**src/rtl/encoder_layer_1_attention_self_value_weight_sink.sv**
```systemverilog
// Runtime-loaded sink for layer-1 self-attention value weights: streams beats into a
// DEPTH-word RAM and serves them through the same 2-cycle ce0-gated read port as the weight ROMs.
module encoder_layer_1_attention_self_value_weight_sink #(
  parameter int VALUE_WEIGHT_TENSOR_SIZE_DIM_0 = 32,
  parameter int VALUE_WEIGHT_PRECISION_0       = 16,
  parameter int VALUE_WEIGHT_PRECISION_1       = 3,
  parameter int VALUE_WEIGHT_PARALLELISM_DIM_0 = 1,
  parameter int VALUE_WEIGHT_PARALLELISM_DIM_1 = 1,
  localparam int P          = VALUE_WEIGHT_PARALLELISM_DIM_0 * VALUE_WEIGHT_PARALLELISM_DIM_1,
  localparam int DEPTH      = VALUE_WEIGHT_TENSOR_SIZE_DIM_0 / VALUE_WEIGHT_PARALLELISM_DIM_0,
  localparam int ADDR_WIDTH = $clog2(DEPTH) + 1,
  localparam int WORD_W     = VALUE_WEIGHT_PRECISION_0 * P
) (
  input  logic                                clk,
  input  logic                                rst_n,
  input  logic [VALUE_WEIGHT_PRECISION_0-1:0] data_in [P],
  input  logic                                data_in_valid,
  output logic                                data_in_ready,
  input  logic                                clear,
  output logic                                loaded,
  output logic [ADDR_WIDTH-1:0]               fill_count,
  output logic                                overrun,
  input  logic [ADDR_WIDTH-1:0]               address0,
  input  logic                                ce0,
  output logic [WORD_W-1:0]                   q0,
  output logic                                dbg_state
);

  // Handshake: a beat transfers on a rising clk edge where data_in_valid && data_in_ready;
  // data_in_ready depends on registered state only, never on data_in_valid.

  typedef enum logic {ST_LOAD = 1'b0, ST_FULL = 1'b1} state_e;

  localparam int IDX_W = $clog2(DEPTH);
  localparam logic [ADDR_WIDTH-1:0] DEPTH_A = ADDR_WIDTH'(DEPTH);
  localparam logic [ADDR_WIDTH-1:0] LAST_A  = ADDR_WIDTH'(DEPTH - 1);

  state_e                  state_q;
  logic [ADDR_WIDTH-1:0]   wptr_q;
  logic [ADDR_WIDTH-1:0]   fill_q;
  logic                    overrun_q;
  logic [WORD_W-1:0]       t0_q;
  logic [WORD_W-1:0]       q0_q;
  logic [WORD_W-1:0]       wdata;
  logic                    wr_en;
  logic [WORD_W-1:0]       ram [DEPTH];

  always_comb begin
    wdata = '0;
    for (int j = 0; j < P; j++) begin
      wdata[VALUE_WEIGHT_PRECISION_0*j +: VALUE_WEIGHT_PRECISION_0] = data_in[j];
    end
  end

  assign data_in_ready = (state_q == ST_LOAD);
  assign loaded        = (state_q == ST_FULL);
  assign fill_count    = fill_q;
  assign overrun       = overrun_q;
  assign q0            = q0_q;
  assign dbg_state     = state_q;

  // clear (and reset) override a coincident handshake, so the beat never reaches the RAM.
  assign wr_en = rst_n && !clear && (state_q == ST_LOAD) && data_in_valid;

  always_ff @(posedge clk) begin
    if (!rst_n) begin
      state_q   <= ST_LOAD;
      wptr_q    <= '0;
      fill_q    <= '0;
      overrun_q <= 1'b0;
    end else if (clear) begin
      state_q   <= ST_LOAD;
      wptr_q    <= '0;
      fill_q    <= '0;
      overrun_q <= 1'b0;
    end else begin
      case (state_q)
        ST_LOAD: begin
          if (data_in_valid) begin
            fill_q <= fill_q + 1'b1;
            if (wptr_q == LAST_A) begin
              wptr_q  <= '0;
              state_q <= ST_FULL;
            end else begin
              wptr_q <= wptr_q + 1'b1;
            end
          end
        end
        ST_FULL: begin
          if (data_in_valid) overrun_q <= 1'b1;
        end
        default: state_q <= ST_LOAD;
      endcase
    end
  end

  always_ff @(posedge clk) begin
    if (wr_en) ram[wptr_q[IDX_W-1:0]] <= wdata;
  end

  // Nonblocking RAM update gives read-before-write on a same-address collision.
  always_ff @(posedge clk) begin
    if (!rst_n) begin
      t0_q <= '0;
      q0_q <= '0;
    end else if (ce0) begin
      t0_q <= (address0 < DEPTH_A) ? ram[address0[IDX_W-1:0]] : '0;
      q0_q <= t0_q;
    end
  end

endmodule
```
**config.mk**
```make
export PLATFORM = ihp-sg13g2
export DESIGN_NAME = encoder_layer_1_attention_self_value_weight_sink
export DESIGN_NICKNAME = d
export VERILOG_FILES = /design/src/rtl/encoder_layer_1_attention_self_value_weight_sink.sv
export SDC_FILE = /design/constraint.sdc
export NUM_CORES = 1
export LEC_CHECK = 0
export ABC_AREA = 1
export BUFFER_PORTS_ARGS = -buffer_cell sg13g2_buf_4
export CAP_MARGIN = 30
export CORE_ASPECT_RATIO = 0.8
export CORE_MARGIN = 20
export CORE_UTILIZATION = 35
export CTS_CLUSTER_DIAMETER = 80
export DETAILED_ROUTE_END_ITERATION = 6
export PLACE_DENSITY = 0.49
export SYNTH_ARGS = -nofsm -noshare
export SYNTH_HDL_FRONTEND = slang
export SYNTH_SLANG_ARGS = --single-unit
```
**constraint.sdc**
```tcl
create_clock -name clk -period 1.4 [get_ports clk]
set_clock_uncertainty 0.05 [all_clocks]
set_input_delay 0.28 -clock clk [delete_from_list [all_inputs] [get_ports clk]]
set_output_delay 0.28 -clock clk [all_outputs]
set_load 0.02 [all_outputs]
```
## After elaboration in Yosys (flattened, before gate mapping)

Memory sizes are Yosys's and may differ from the RTL's.
Index checks and enable logic that the tools add are counted.

- Muxes and demuxes: 7
- Add/subtract/negate cells: 2
- Bitwise logic cells: 2
- Reductions and logical operators: 7
- Equality and inequality tests: 1
- $lt $le $gt $ge: 1

Operators by type and width:

| cell | number |
|---|---|
| $mux 16 | 1 |
| $add 6x1->6 const B | 2 |
| $eq 6x5->1 const B | 1 |
| $lt 6x6->1 const B | 1 |
| $mux 6 | 1 |
| $mux 1 | 5 |
| $reduce_and 2->1 | 2 |
| $logic_and 1x1->1 | 3 |
| $not 1->1 | 2 |
| $reduce_or 2->1 | 1 |
| $logic_not 1->1 | 1 |

- Memory bits (writable): 512
- Logic and storage cells: 27
- Flip-flop bits (word level): 46
- Memories kept: 1

Memory list:

| memory | words | width | rd ports | clocked after Yosys merged registers in | wr ports | line | source |
|---|---|---|---|---|---|---|---|
| ram | 32 | 16 | 1 | 0 | 1 | 46 | `logic [WORD_W-1:0] ram [DEPTH];` |

## Logic depth before layout (Yosys ltp)

Gate-level depths: netlist of run 1.

- Depth in word-level cells: 6
- Depth in mapped cells: 15
- Gate-level depth less buffers: 15

## Worst setup path before layout of run 1

OpenSTA, ideal clock, no wires.

- Path type: input-to-reg
- Start: input rst_n
- End: memory ram[29][3] (netlist name)
- Data arrival time: 1043 ps
- Stages: 13
- Library setup time: 126 ps
- Buffers on the path: 4
- Path slack: 180 ps
- Path through: buf_16 inv_16 nor2_2 inv_4 nor2_2 inv_2 nor2b_2 buf_8 nand2_2 buf_8 buf_8 nand2_1 o21ai_1

- Cells in the longest elaborated chain, start to end: 5

RTL lines:

| element | line | source |
|---|---|---|
| start, declared | 15 | `input logic rst_n,` |
| $logic_and 1x1->1 (3 in series) | 63 | `assign wr_en = rst_n && !clear && (state_q == ST_LOAD) && data_in_valid;` |
| $mux 1 | 98 | `if (wr_en) ram[wptr_q[IDX_W-1:0]] <= wdata;` |
| $mux 1 (not written as such) | 98 |  |
| end, declared | 46 |  |

No other way between the ends.

## Worst setup path after layout of run 1

- Start: register state_q (netlist: dbg_state)
- End: register state_q (netlist: dbg_state)

- Cells in the longest elaborated chain, start to end: 1

RTL lines:

| element | line | source |
|---|---|---|
| start, declared | 38 | `state_e state_q;` |
| start signal, assigned | 67 | `state_q <= ST_LOAD;` |
| start signal, assigned | 72 | `state_q <= ST_LOAD;` |
| start signal, assigned | 83 | `state_q <= ST_FULL;` |
| $mux 1 | 77 | `case (state_q)` |

No other way between the ends.
A chain may end at the register's enable or synchronous reset.

==> results.md, run 1 <==
* Status: finished with violations
* Failing checks: fanout limit
* Final net count at around 4400
* Antenna-violating nets left at 0
* Post-route clock period utilization at roughly 97%
* Clock Latency Late Sink at about 0.35 ns
* CTS tree: done
* Fin crit period at between 1 and 1.5 ns
* Area added between synthesis and finish at 27.4%
* Simple-Gate Fraction of Synth Area at about a quarter
* Largest net degree at the start of global routing at 17
* N_diodes at 0
* Initial antenna violation count at 1
* Tapcells at 0
* Post-layout util at between 40% and 50%
* Worst vdd ir at about 21 mV
* H-tree depth at 4
* Pre-CTS setup slack at -0.501 ns
* Grt Metal2 use at roughly 18%
* Detailed Place HPWL at between 90000 and 100000 um
* Core area at between 100000 and 150000 um2
* Cell Pwr Density at between 500 and 600 nW/um2
* Req. time, crit path at around 1.6 ns
* Metal4 Track Usage GR at less than 1%
* RSZ-0062 raised after global routing: true
* Detailed-route via count at roughly 23000
* Bufs on Longest Clock Path at 3
* IO Pins at between 50 and 60
* Number of global-route vias before repair at 24382
* Post-synthesis mux area share at 0%
* Clock sink total at 558
* Synthesized cell area at between 50000 and 60000 um2
* Gr busiest metal: Metal2
* Setup violators final at 0
* Port Buffer Count at 52
* Worst Tran Pin Value at about 0.50 ns
* Max Freq at ~740 MHz
* Clock slew at reported path FFs at roughly 0.02 ns
* TritonRoute pass-1 iters at 4
* Compound-Gate Fraction of Synth Area at between 10% and 20%
* Die area at 182000 um2
* Via density at 5.35
* Max_slew headroom at ~80%
* Yosys warns at 1
* Crit path max fanout at 3
* Die Span X at 472 um
* XOR/XNOR Fraction of Synth Area at 0%
* Synth Register Bits at around 560
* GRT Metal3 Usage at 15.9%
* DR WL/cell at about 28 um
* Max-cap violations at 0
* First-pass GRT wire length at 177000 um
* CP Capture Type: register
* Commonest non-fill, non-tap cells in the layout: nand2_1, tiehi, dfrbpq_1
* Tightest Hold Check Type: in -> reg
* Filler instances at between 8000 and 9000
* Number of CTS-inserted buffers at just under 90
* Top_reg_cell synth: dfrbpq_1
* Initial DRC count at 860
* Synth top area cells: dfrbpq_1, nand2_1, o21ai_1
* Avg Synthesized Cell Area at 15.9 um2
* Yosys top cell area share at 52.3%
* Max-fanout violation count at 1
* Cell Rows at 90
* Critical path arrival at between 1.5 and 2 ns
* GRT Residual Overflow at 0
* Worst setup margin at between 0.04 and 0.05 ns
* Number of library cell types mapped by synthesis at 26
* Most common cell after layout, fill and taps aside: nand2_1
* DRC violations left at 0
* RD Place Congestion at 0.469
* Synthesized instance count at 3289
* Crit path launch type: register
* Largest area contributor in the netlist: dfrbpq_1
* Routed wire length at 121000 um
* Total track usage at under 10%
* Slew Limit Fails at 0
* Root buf cell: buf_16
* Chip height at 386 um
* Starting Density at 35.6%
* Share of layout cells above drive strength 1 at between 10 and 15%
* CP Class: reg -> reg
* LEAKAGE at around 5.4 uW
* Fraction of the yosys area taken by sequential cells at a little over half
* Largest family of logic cells by synthesized area: simple AND/OR/NAND/NOR gates
* Final hold vios at 0
==> through the flow <==
step | hold slack [ns] | power [uW] | instance area (um2) | cells | TNS [ns]
floorplan | 0.204 | 23500 | 56300 | 3846 | 0
global placement | 0.223 | 24600 | 60600 | 4202 | -35.20
detailed placement | 0.227 | 24600 | 60600 | 4203 | -39.82
CTS | 0.0264 | 40000 | 65200 | 4314 | 0
global route | 0.0298 | 40900 | 66500 | 4366 | -2.06
finish | 0.107 | 39800 | 66500 | 4366 | 0
==> state kept, by name, summed over array words and instances (netlist names) <==
register    cells
overrun         1
t0_q           16
q0             16
fill_count      6
ram           512
wptr_q          6
dbg_state       1
==> cell type report <==
type	instances	area, um2	area share, %
Multi-Input combinational cell	2235	18700	28.2
Clock buffer	100	4470	6.72
Clock inverter	4	30.8	0.0464
Inverter	190	1120	1.68
Sequential cell	558	27300	41.1
Timing Repair Buffer	721	10800	16.2
Tie cell	558	4050	6.09
==> routing by layer <==
metal	up-vias	wire, um	share of wire, %
Metal1	12679	-	-
Metal2	10497	58200	48
Metal3	187	60900	50
Metal4	0	1500	1.2
Metal5	-	0	0
==> logic make-up (layout without fill, tap and decap cells) <==
group,Yosys count,count (layout)
AND/OR/NAND/NOR,1593,1593
AO/OA/AOI/OAI,642,642
flip-flops,558,558
buffers and inverters,495,1015
other,1,558
==> Yosys cell counts, types with 13 or more instances <==
library cell / number
nand3b_1: 26
buf_1: 63
buf_8: 86
nor2b_1: 16
buf_2: 72
inv_1: 173
buf_4: 60
nor3_1: 13
o21ai_1: 541
nand2_2: 33
nand2_1: 948
dfrbpq_1: 558
nor2_1: 68
a21oi_1: 100
nand3_1: 341
nand2b_1: 130
buf_16: 24
==> power breakdown <==
part           switching, uW  total (uW)  internal, uW
Combinational           1340        2240           901
Sequential               116       22100         22000
Clock                   5200       15400         10200
Total                   6650       39800         33200
==> worst max-delay path, cell delays in order (launching register included) <==
cell	delay [ns]
dfrbpq_2	0.19
inv_4	0.03
buf_1	0.07
buf_1	0.07
buf_1	0.07
buf_1	0.06
buf_1	0.07
buf_1	0.07
buf_1	0.06
buf_1	0.06
buf_1	0.06
buf_1	0.06
buf_1	0.06
buf_1	0.06
buf_1	0.06
buf_1	0.06
a21oi_1	0.07
==> what timing repair did <==
action                     4_1_cts  5_1_grt
setup endpoints to repair       37      194
resized for setup                2       98
hold endpoints to repair         2        0
hold buffers                     1        0
setup buffers                    6       53
pin swaps                        0       15
==> worst paths after layout <==
check                           depth (start not counted)  slack (ns)                    to                 start
worst max-delay path                                   16        0.05  dbg_state$_SDFF_PP0_  dbg_state$_SDFF_PP0_
worst min-delay path                                    3        0.11  ram[31][0]$_DFFE_PP_            data_in[0]
worst min register to register                          2        0.23   ram[1][4]$_DFFE_PP_   ram[1][4]$_DFFE_PP_
worst max register to register                         16        0.05  dbg_state$_SDFF_PP0_  dbg_state$_SDFF_PP0_
Power figures use the tool's default switching activity.
==> run 2: changes to the inputs <==
- CORE_ASPECT_RATIO: 0.8 -> 0.7
- RECOVER_POWER: unset -> 50
==> results.md, run 2 (synthesis results as in run 1) <==
* Status: finished with violations
* Failing checks: fanout limit
* H-tree depth at 4 (unchanged)
* Setup violators final at 0 (unchanged)
* Core area at 146000 um2 (-0.23%)
* Clock slew at reported path FFs at 0.03 ns (about the same)
* Root buf cell: buf_16
* Commonest non-fill, non-tap cells in the layout: nand2_1, tiehi, dfrbpq_1
* DRT Metal2 WL at 52000 um (-11%)
* Clock sink total at 558 (unchanged)
* Clock Latency Late Sink at 0.34 ns (about the same)
* Number of CTS-inserted buffers at 88 (-1.1%)
* Tightest Hold Check Type: in -> reg
* CP Capture Type: register
* GRT Residual Overflow at 0 (unchanged)
* Antenna-violating nets left at 0 (unchanged)
* CP bufs+invs at 6 (-9)
* DRC violations left at 0 (unchanged)
* Number of flip-flops in the largest register at 512 (unchanged)
* Cell-by-cell trace of the critical path: buf_4, buf_8, buf_8, buf_8, buf_8, buf_1, nand2_1, nand3_1, a21oi_1, nand2b_2, nand3_1, nand3_1, a21oi_1
* Fin crit period at 1.36 ns (+0.00155 ns)
* Tapcells at 0 (unchanged)
* Cell Rows at 84 (-6.7%)
* DR WL/cell at 27.3 um (-1.2%)
* Max-fanout violation count at 1 (unchanged)
* CP Class: in -> reg
* Worst Tran Pin Value at 0.500 ns (+0.00153 ns)
* Delay-heaviest family, CP: buffers and inverters
* Post-layout util at 44.4% (-0.90 points)
* Cell mode on critical path: buf_8
* Area added between synthesis and finish at 24.5%
* Filler instances at 8903 (+0.80%)
* Starting Density at 35.7% (+0.082 points)
* Slowest cell on crit path: nand3_1
* Crit path max fanout at 8 (+5)
* Worst setup margin at 0.0436 ns (-0.00155 ns)
* LEAKAGE at 5.47 uW (+0.61%)
* Chip height at 363 um (-5.8%)
* CTS tree: done
* Number of global-route vias before repair at 24177 (-0.84%)
* IO Pins at 53 (unchanged)
* Crit path launch type: primary input
* RSZ-0062 raised after global routing: true
* Critical path arrival at 1.52 ns (about the same)
* N_diodes at 0 (unchanged)
* Bufs on Longest Clock Path at 3 (unchanged)
* Req. time, crit path at 1.56 ns (about the same)
* Via density at 5.32 (-0.67%)
* Largest net degree at the start of global routing at 17 (unchanged)
* RD Place Congestion at 0.461 (-1.6%)
* Total track usage at 8.27% (-0.30 points)
* Worst path max stage delay at 0.17 ns (-0.02 ns)
* Die area at 182000 um2 (+0.17%)
* Most common cell after layout, fill and taps aside: nand2_1
* Initial DRC count at 865 (+0.58%)
* Slew Limit Fails at 0 (unchanged)
* Post-route clock period utilization at 96.9% (+0.11 points)
* Port Buffer Count at 52 (unchanged)
* Worst vdd ir at 34.0 mV (+59%)
* Cell Pwr Density at 610 nW/um2 (+2.0%)
* Die Span X at 502 um (+6.3%)
* Share of layout cells above drive strength 1 at 14.1% (-0.79 points)
* R2R cell count at 12 (-4)
* Final net count at 4322 (-1.3%)
* Max_slew headroom at 80.1% (about the same)
* Metal3 wire len at 64400 um (+5.8%)
* First-pass GRT wire length at 174000 um (-2.0%)
* Metal4 wire len at 1060 um (-30%)
* Max-cap violations at 0 (unchanged)
* Highest metal used: Metal4
* Pre-CTS setup slack at -0.633 ns (-0.133 ns)
* Initial antenna violation count at 0 (-1)
* Final hold vios at 0 (unchanged)
* Detailed-route via count at 22882 (-2.1%)
* Max Freq at 737 MHz (-0.11%)
* Routed wire length at 117000 um (-2.6%)
* Detailed Place HPWL at 90800 um (-2.8%)
* TritonRoute pass-1 iters at 5 (+1)
* Crit path depth at 13 (-3)
* Hold depth at 3 (unchanged)
==> run 2: cell count changes in the layout (fill, tap and decap cells not counted), moves of 2 or more <==
| cell | before | now |
|---|---|---|
| buf_1 | 256 | 226 |
| buf_16 | 131 | 116 |
| buf_4 | 150 | 173 |
| buf_8 | 185 | 150 |
| inv_2 | 13 | 11 |
| nand2_1 | 934 | 946 |
| nand2_2 | 47 | 35 |
==> run 2: where the power goes <==
group | total [uW] | internal, uW | switching [uW]
sequential | 22100 | 22000 | 119
combinational | 2140 | 855 | 1290
clock | 15400 | 10200 | 5200
==> run 2: layer usage <==
metal / up-vias / track usage, %
Metal5: - / 0
Metal4: 0 / 0
Metal3: 153 / 16.9
Metal2: 10185 / 16.0
Metal1: 12544 / -
==> run 2: path summary, 6_finish.rpt <==
| check | start | end | slack [ns] |
|---|---|---|---|
| setup / recovery | address0[2] | t0_q[15]$_SDFFE_PN0P_ | 0.04 |
| hold / removal | data_in[11] | ram[18][11]$_DFFE_PP_ | 0.09 |
| setup reg to reg | dbg_state$_SDFF_PP0_ | ram[5][14]$_DFFE_PP_ | 0.09 |
| hold reg to reg | wptr_q[5]$_SDFFE_PP0P_ | wptr_q[5]$_SDFFE_PP0P_ | 0.23 |
==> run 2: worst min-delay path: cells and delay by family <==
kind                   cells  cell delay, ns
AO/OA/AOI/OAI              1            0.06
buffers and inverters      2            0.10
==> run 2: area by class of cell <==
| type | count | area (um2) | share of cell area [%] |
|---|---|---|---|
| clock buffers | 99 | 4470 | 6.87 |
| clock inverters | 1 | 7.26 | 0.0112 |
| inverters | 190 | 1110 | 1.71 |
| multi-input cells | 2235 | 18700 | 28.7 |
| flip-flops and latches | 558 | 27300 | 42.0 |
| tie cells | 558 | 4050 | 6.23 |
| repair buffers | 664 | 9380 | 14.4 |
==> run 2: repair_timing <==
action,CTS,global route
resized for setup,3,11
endpoints found under the hold margin,2,0
setup buffers,0,1
setup endpoints to repair,9,62
cloned,0,0
hold buffers,1,0
==> run 2: metrics by stage <==
step	setup TNS, ns	instance area, um2	hold slack (ns)	total power [uW]	cells
2_1_floorplan	0	56300	0.204	23500	3846
3_3_place_gp	-33.26	60500	0.218	24400	4201
3_5_place_dp	-41.60	60500	0.221	24400	4203
4_1_cts	0	65000	0.0219	39900	4304
5_1_grt	-0.00945	65000	0.0437	40800	4305
6_report	0	65000	0.0889	39700	4305
==> run 3: changes to the inputs <==
- ABC_AREA: 1 -> unset
==> results.md, run 3 <==
* Area added between synthesis and finish at 25.3%
* Synth Register Bits at 558 (unchanged)
* Post-cts hold buffer count at 0 (-1)
* Die area at 167000 um2 (-8.2%)
* Worst hold margin at 0.113 ns (+0.0243 ns)
* Cell-by-cell trace of the critical path: buf_4, buf_2, buf_2, buf_1, mux2_1, o21ai_1, a221oi_1, o21ai_1, a21oi_1
* Setup TNS at 0 ns (unchanged)
* Critical path arrival at 1.54 ns (+0.02 ns)
* Bufs on Longest Clock Path at 3 (unchanged)
* Root buf cell: buf_16
* Synthesized cell area at 47500 um2 (-9.1%)
* Pre-CTS setup slack at -0.201 ns (+0.432 ns)
* Initial antenna violation count at 0 (unchanged)
* Synthesized instance count at 1751 (-47%)
* Detailed Place HPWL at 76400 um (-16%)
* Final hold vios at 0 (unchanged)
* N_diodes at 0 (unchanged)
* Max-fanout violation count at 1 (unchanged)
* IO Pins at 53 (unchanged)
* Tightest Hold Check Type: in -> reg
* H-tree depth at 4 (unchanged)
* Synth top area cells: dfrbpq_1, mux2_1, mux4_1
* Routed wire length at 98700 um (-16%)
* Initial DRC count at 514 (-41%)
* Number of CTS-inserted buffers at 88 (unchanged)
* TritonRoute pass-1 iters at 4 (-1)
* Hold depth at 3 (unchanged)
* Count leader, synth: dfrbpq_1
* Req. time, crit path at 1.56 ns (about the same)
* Yosys warns at 1 (unchanged)
* RSZ-0062 raised after global routing: true
* Status: finished with violations
* Slowest cell on crit path: buf_2
* First-pass GRT wire length at 143000 um (-18%)
* Number of library cell types mapped by synthesis at 36 (+38%)
* Detailed-route via count at 15237 (-33%)
* Clock slew at reported path FFs at 0.02 ns (about the same)
* GRT Residual Overflow at 0 (unchanged)
* Reg2Reg Setup Slack at 0.02 ns (-0.07 ns)
* Largest net degree at the start of global routing at 17 (unchanged)
* Clock sink total at 558 (unchanged)
* Max-cap violations at 0 (unchanged)
* Setup violators final at 0 (unchanged)
* Crit path launch type: primary input
* Crit path max fanout at 8 (unchanged)
* Failing checks: fanout limit
* Cell Rows at 80 (-4.8%)
* Die Span X at 480 um (-4.3%)
* Starting Density at 35.7% (+0.058 points)
* Cell Pwr Density at 656 nW/um2 (+7.4%)
* CP Class: in -> reg
* Fraction of the yosys area taken by sequential cells at 57.6% (+5.2 points)
* Slew Limit Fails at 0 (unchanged)
* Max Freq at 722 MHz (-2.1%)
* DR WL/cell at 37.5 um (+37%)
* Worst vdd ir at 10.8 mV (-68%)
* Max_slew headroom at 89.3% (+9.2 points)
* Final Total Pwr at 39000 uW (-1.7%)
* Avg Synthesized Cell Area at 27.1 um2 (+71%)
* Worst setup margin at 0.0142 ns (-0.0294 ns)
* R2R Path Start: wptr_q[2]$_SDFFE_PP0P_
* Yosys top cell area share at 57.6% (+5.2 points)
* Via density at 5.79 (+8.9%)
* Chip height at 348 um (-4.1%)
* Commonest non-fill, non-tap cells in the layout: dfrbpq_1, tiehi, mux2_1
* Worst Tran Pin Value at 0.269 ns (-0.231 ns)
* Top cells by count, synth: dfrbpq_1, mux2_1, mux4_1, buf_1, nand2_1
* Worst path max stage delay at 0.22 ns (+0.05 ns)
* CTS tree: done
* Share of layout cells above drive strength 1 at 12.9% (-1.3 points)
* LEAKAGE at 5.04 uW (-7.9%)
* Top_reg_cell synth: dfrbpq_1
* Post-route clock period utilization at 99.0% (+2.1 points)
* Antenna-violating nets left at 0 (unchanged)
* FF-to-FF End: ram[22][2]$_DFFE_PP_
* Core area at 133000 um2 (-9.2%)
* Critical Path Start: address0[0]
* Number of global-route vias before repair at 17430 (-28%)
* CP Capture Type: register
* Final net count at 2649 (-39%)
* Post-layout util at 44.8% (+0.35 points)
* R2R cell count at 6 (-6)
* Hold Startpoint: data_in_valid
* Hold path endpoint: overrun$_SDFFE_PP0P_
* Clock Latency Late Sink at 0.33 ns (about the same)
* DRC violations left at 0 (unchanged)
* Tapcells at 0 (unchanged)
* RD Place Congestion at 0.458 (-0.69%)
* Largest area contributor in the netlist: dfrbpq_1
* Port Buffer Count at 52 (unchanged)
* Number of flip-flops in the largest register at 512 (unchanged)
* Fin crit period at 1.39 ns (+0.0294 ns)
* Total track usage at 7.65% (-0.62 points)
-- run 3: changes by cell type in the layout (fill, tap and decap cells not counted), moves of 96 or more --
cell / delta
buf_4: -100
inv_1: -156
o21ai_1: -512
nand2b_1: -105
mux2_1: +555
mux4_1: +130
buf_8: -96
nand3_1: -330
nand2_1: -882
-- run 3: worst max path at each step --
| stage | to | slack (ns) | depth (start not counted) |
|---|---|---|---|
| final | t0_q[5]$_SDFFE_PN0P_ | 0.01 | 9 |
| after global routing | ram[3][1]$_DFFE_PP_ | -0.04 | 9 |
| after CTS | ram[9][9]$_DFFE_PP_ | 0.009 | 8 |
| after detailed placement | ram[1][14]$_DFFE_PP_ | -0.20 | 8 |
| after global placement | t0_q[7]$_SDFFE_PN0P_ | -0.19 | 8 |
| after floorplan | ram[16][10]$_DFFE_PP_ | 0.008 | 10 |
-- run 3: timing repair --
action | CTS | global route
setup endpoints to repair | 38 | 122
setup buffers | 1 | 1
gates resized for setup | 5 | 5
pin swaps | 1 | 0
-- run 3: worst max-delay path, delay by kind of cell --
kind / cells / cell delay, ns
AOI/OAI and AO/OA: 4 / 0.38
buffers and inverters: 4 / 0.69
muxes: 1 / 0.19
-- run 3: cells by family after synthesis --
family / after synthesis / share of synthesized area [%]
buffers and inverters: 219 / 5.23
xor gates and xnor gates: 11 / 0.336
other: 1 / 0.0153
DFF: 558 / 57.6
muxes: 685 / 31.6
AOI/OAI and AO/OA: 72 / 1.55
and+or+nand+nor: 205 / 3.67
-- run 3: layout make-up --
class,count,area (um2)
multi-input combinational,973,17700
tie,558,4050
sequential,558,27300
clock buffer,98,4450
fill,7419,73500
timing repair buffer,427,5880
inverter,16,92.5
clock inverter,3,18.1
-- run 3: layer usage --
metal / share of wire [%] / global-route usage (%) / vias to the layer above / wire [um]
Metal3: 51 / 14.5 / 95 / 50400
Metal2: 48 / 16.1 / 7009 / 47300
Metal5: 0.0020 / 0 / - / 2
Metal1: - / - / 8131 / -
Metal4: 0.95 / 0 / 2 / 942
-- run 3: metrics by stage --
stage | cell area, um2 | instances
floorplan | 51500 | 2308
global placement | 55400 | 2530
detailed placement | 55400 | 2530
CTS | 59900 | 2632
global route | 59500 | 2633
finish | 59500 | 2633
-- run 3: power by group --
group / total, uW / internal (uW) / switching [uW]
Clock: 15200 / 10200 / 5060
Sequential: 22100 / 22000 / 110
Combinational: 1690 / 875 / 818
Total: 39000 / 33000 / 5990
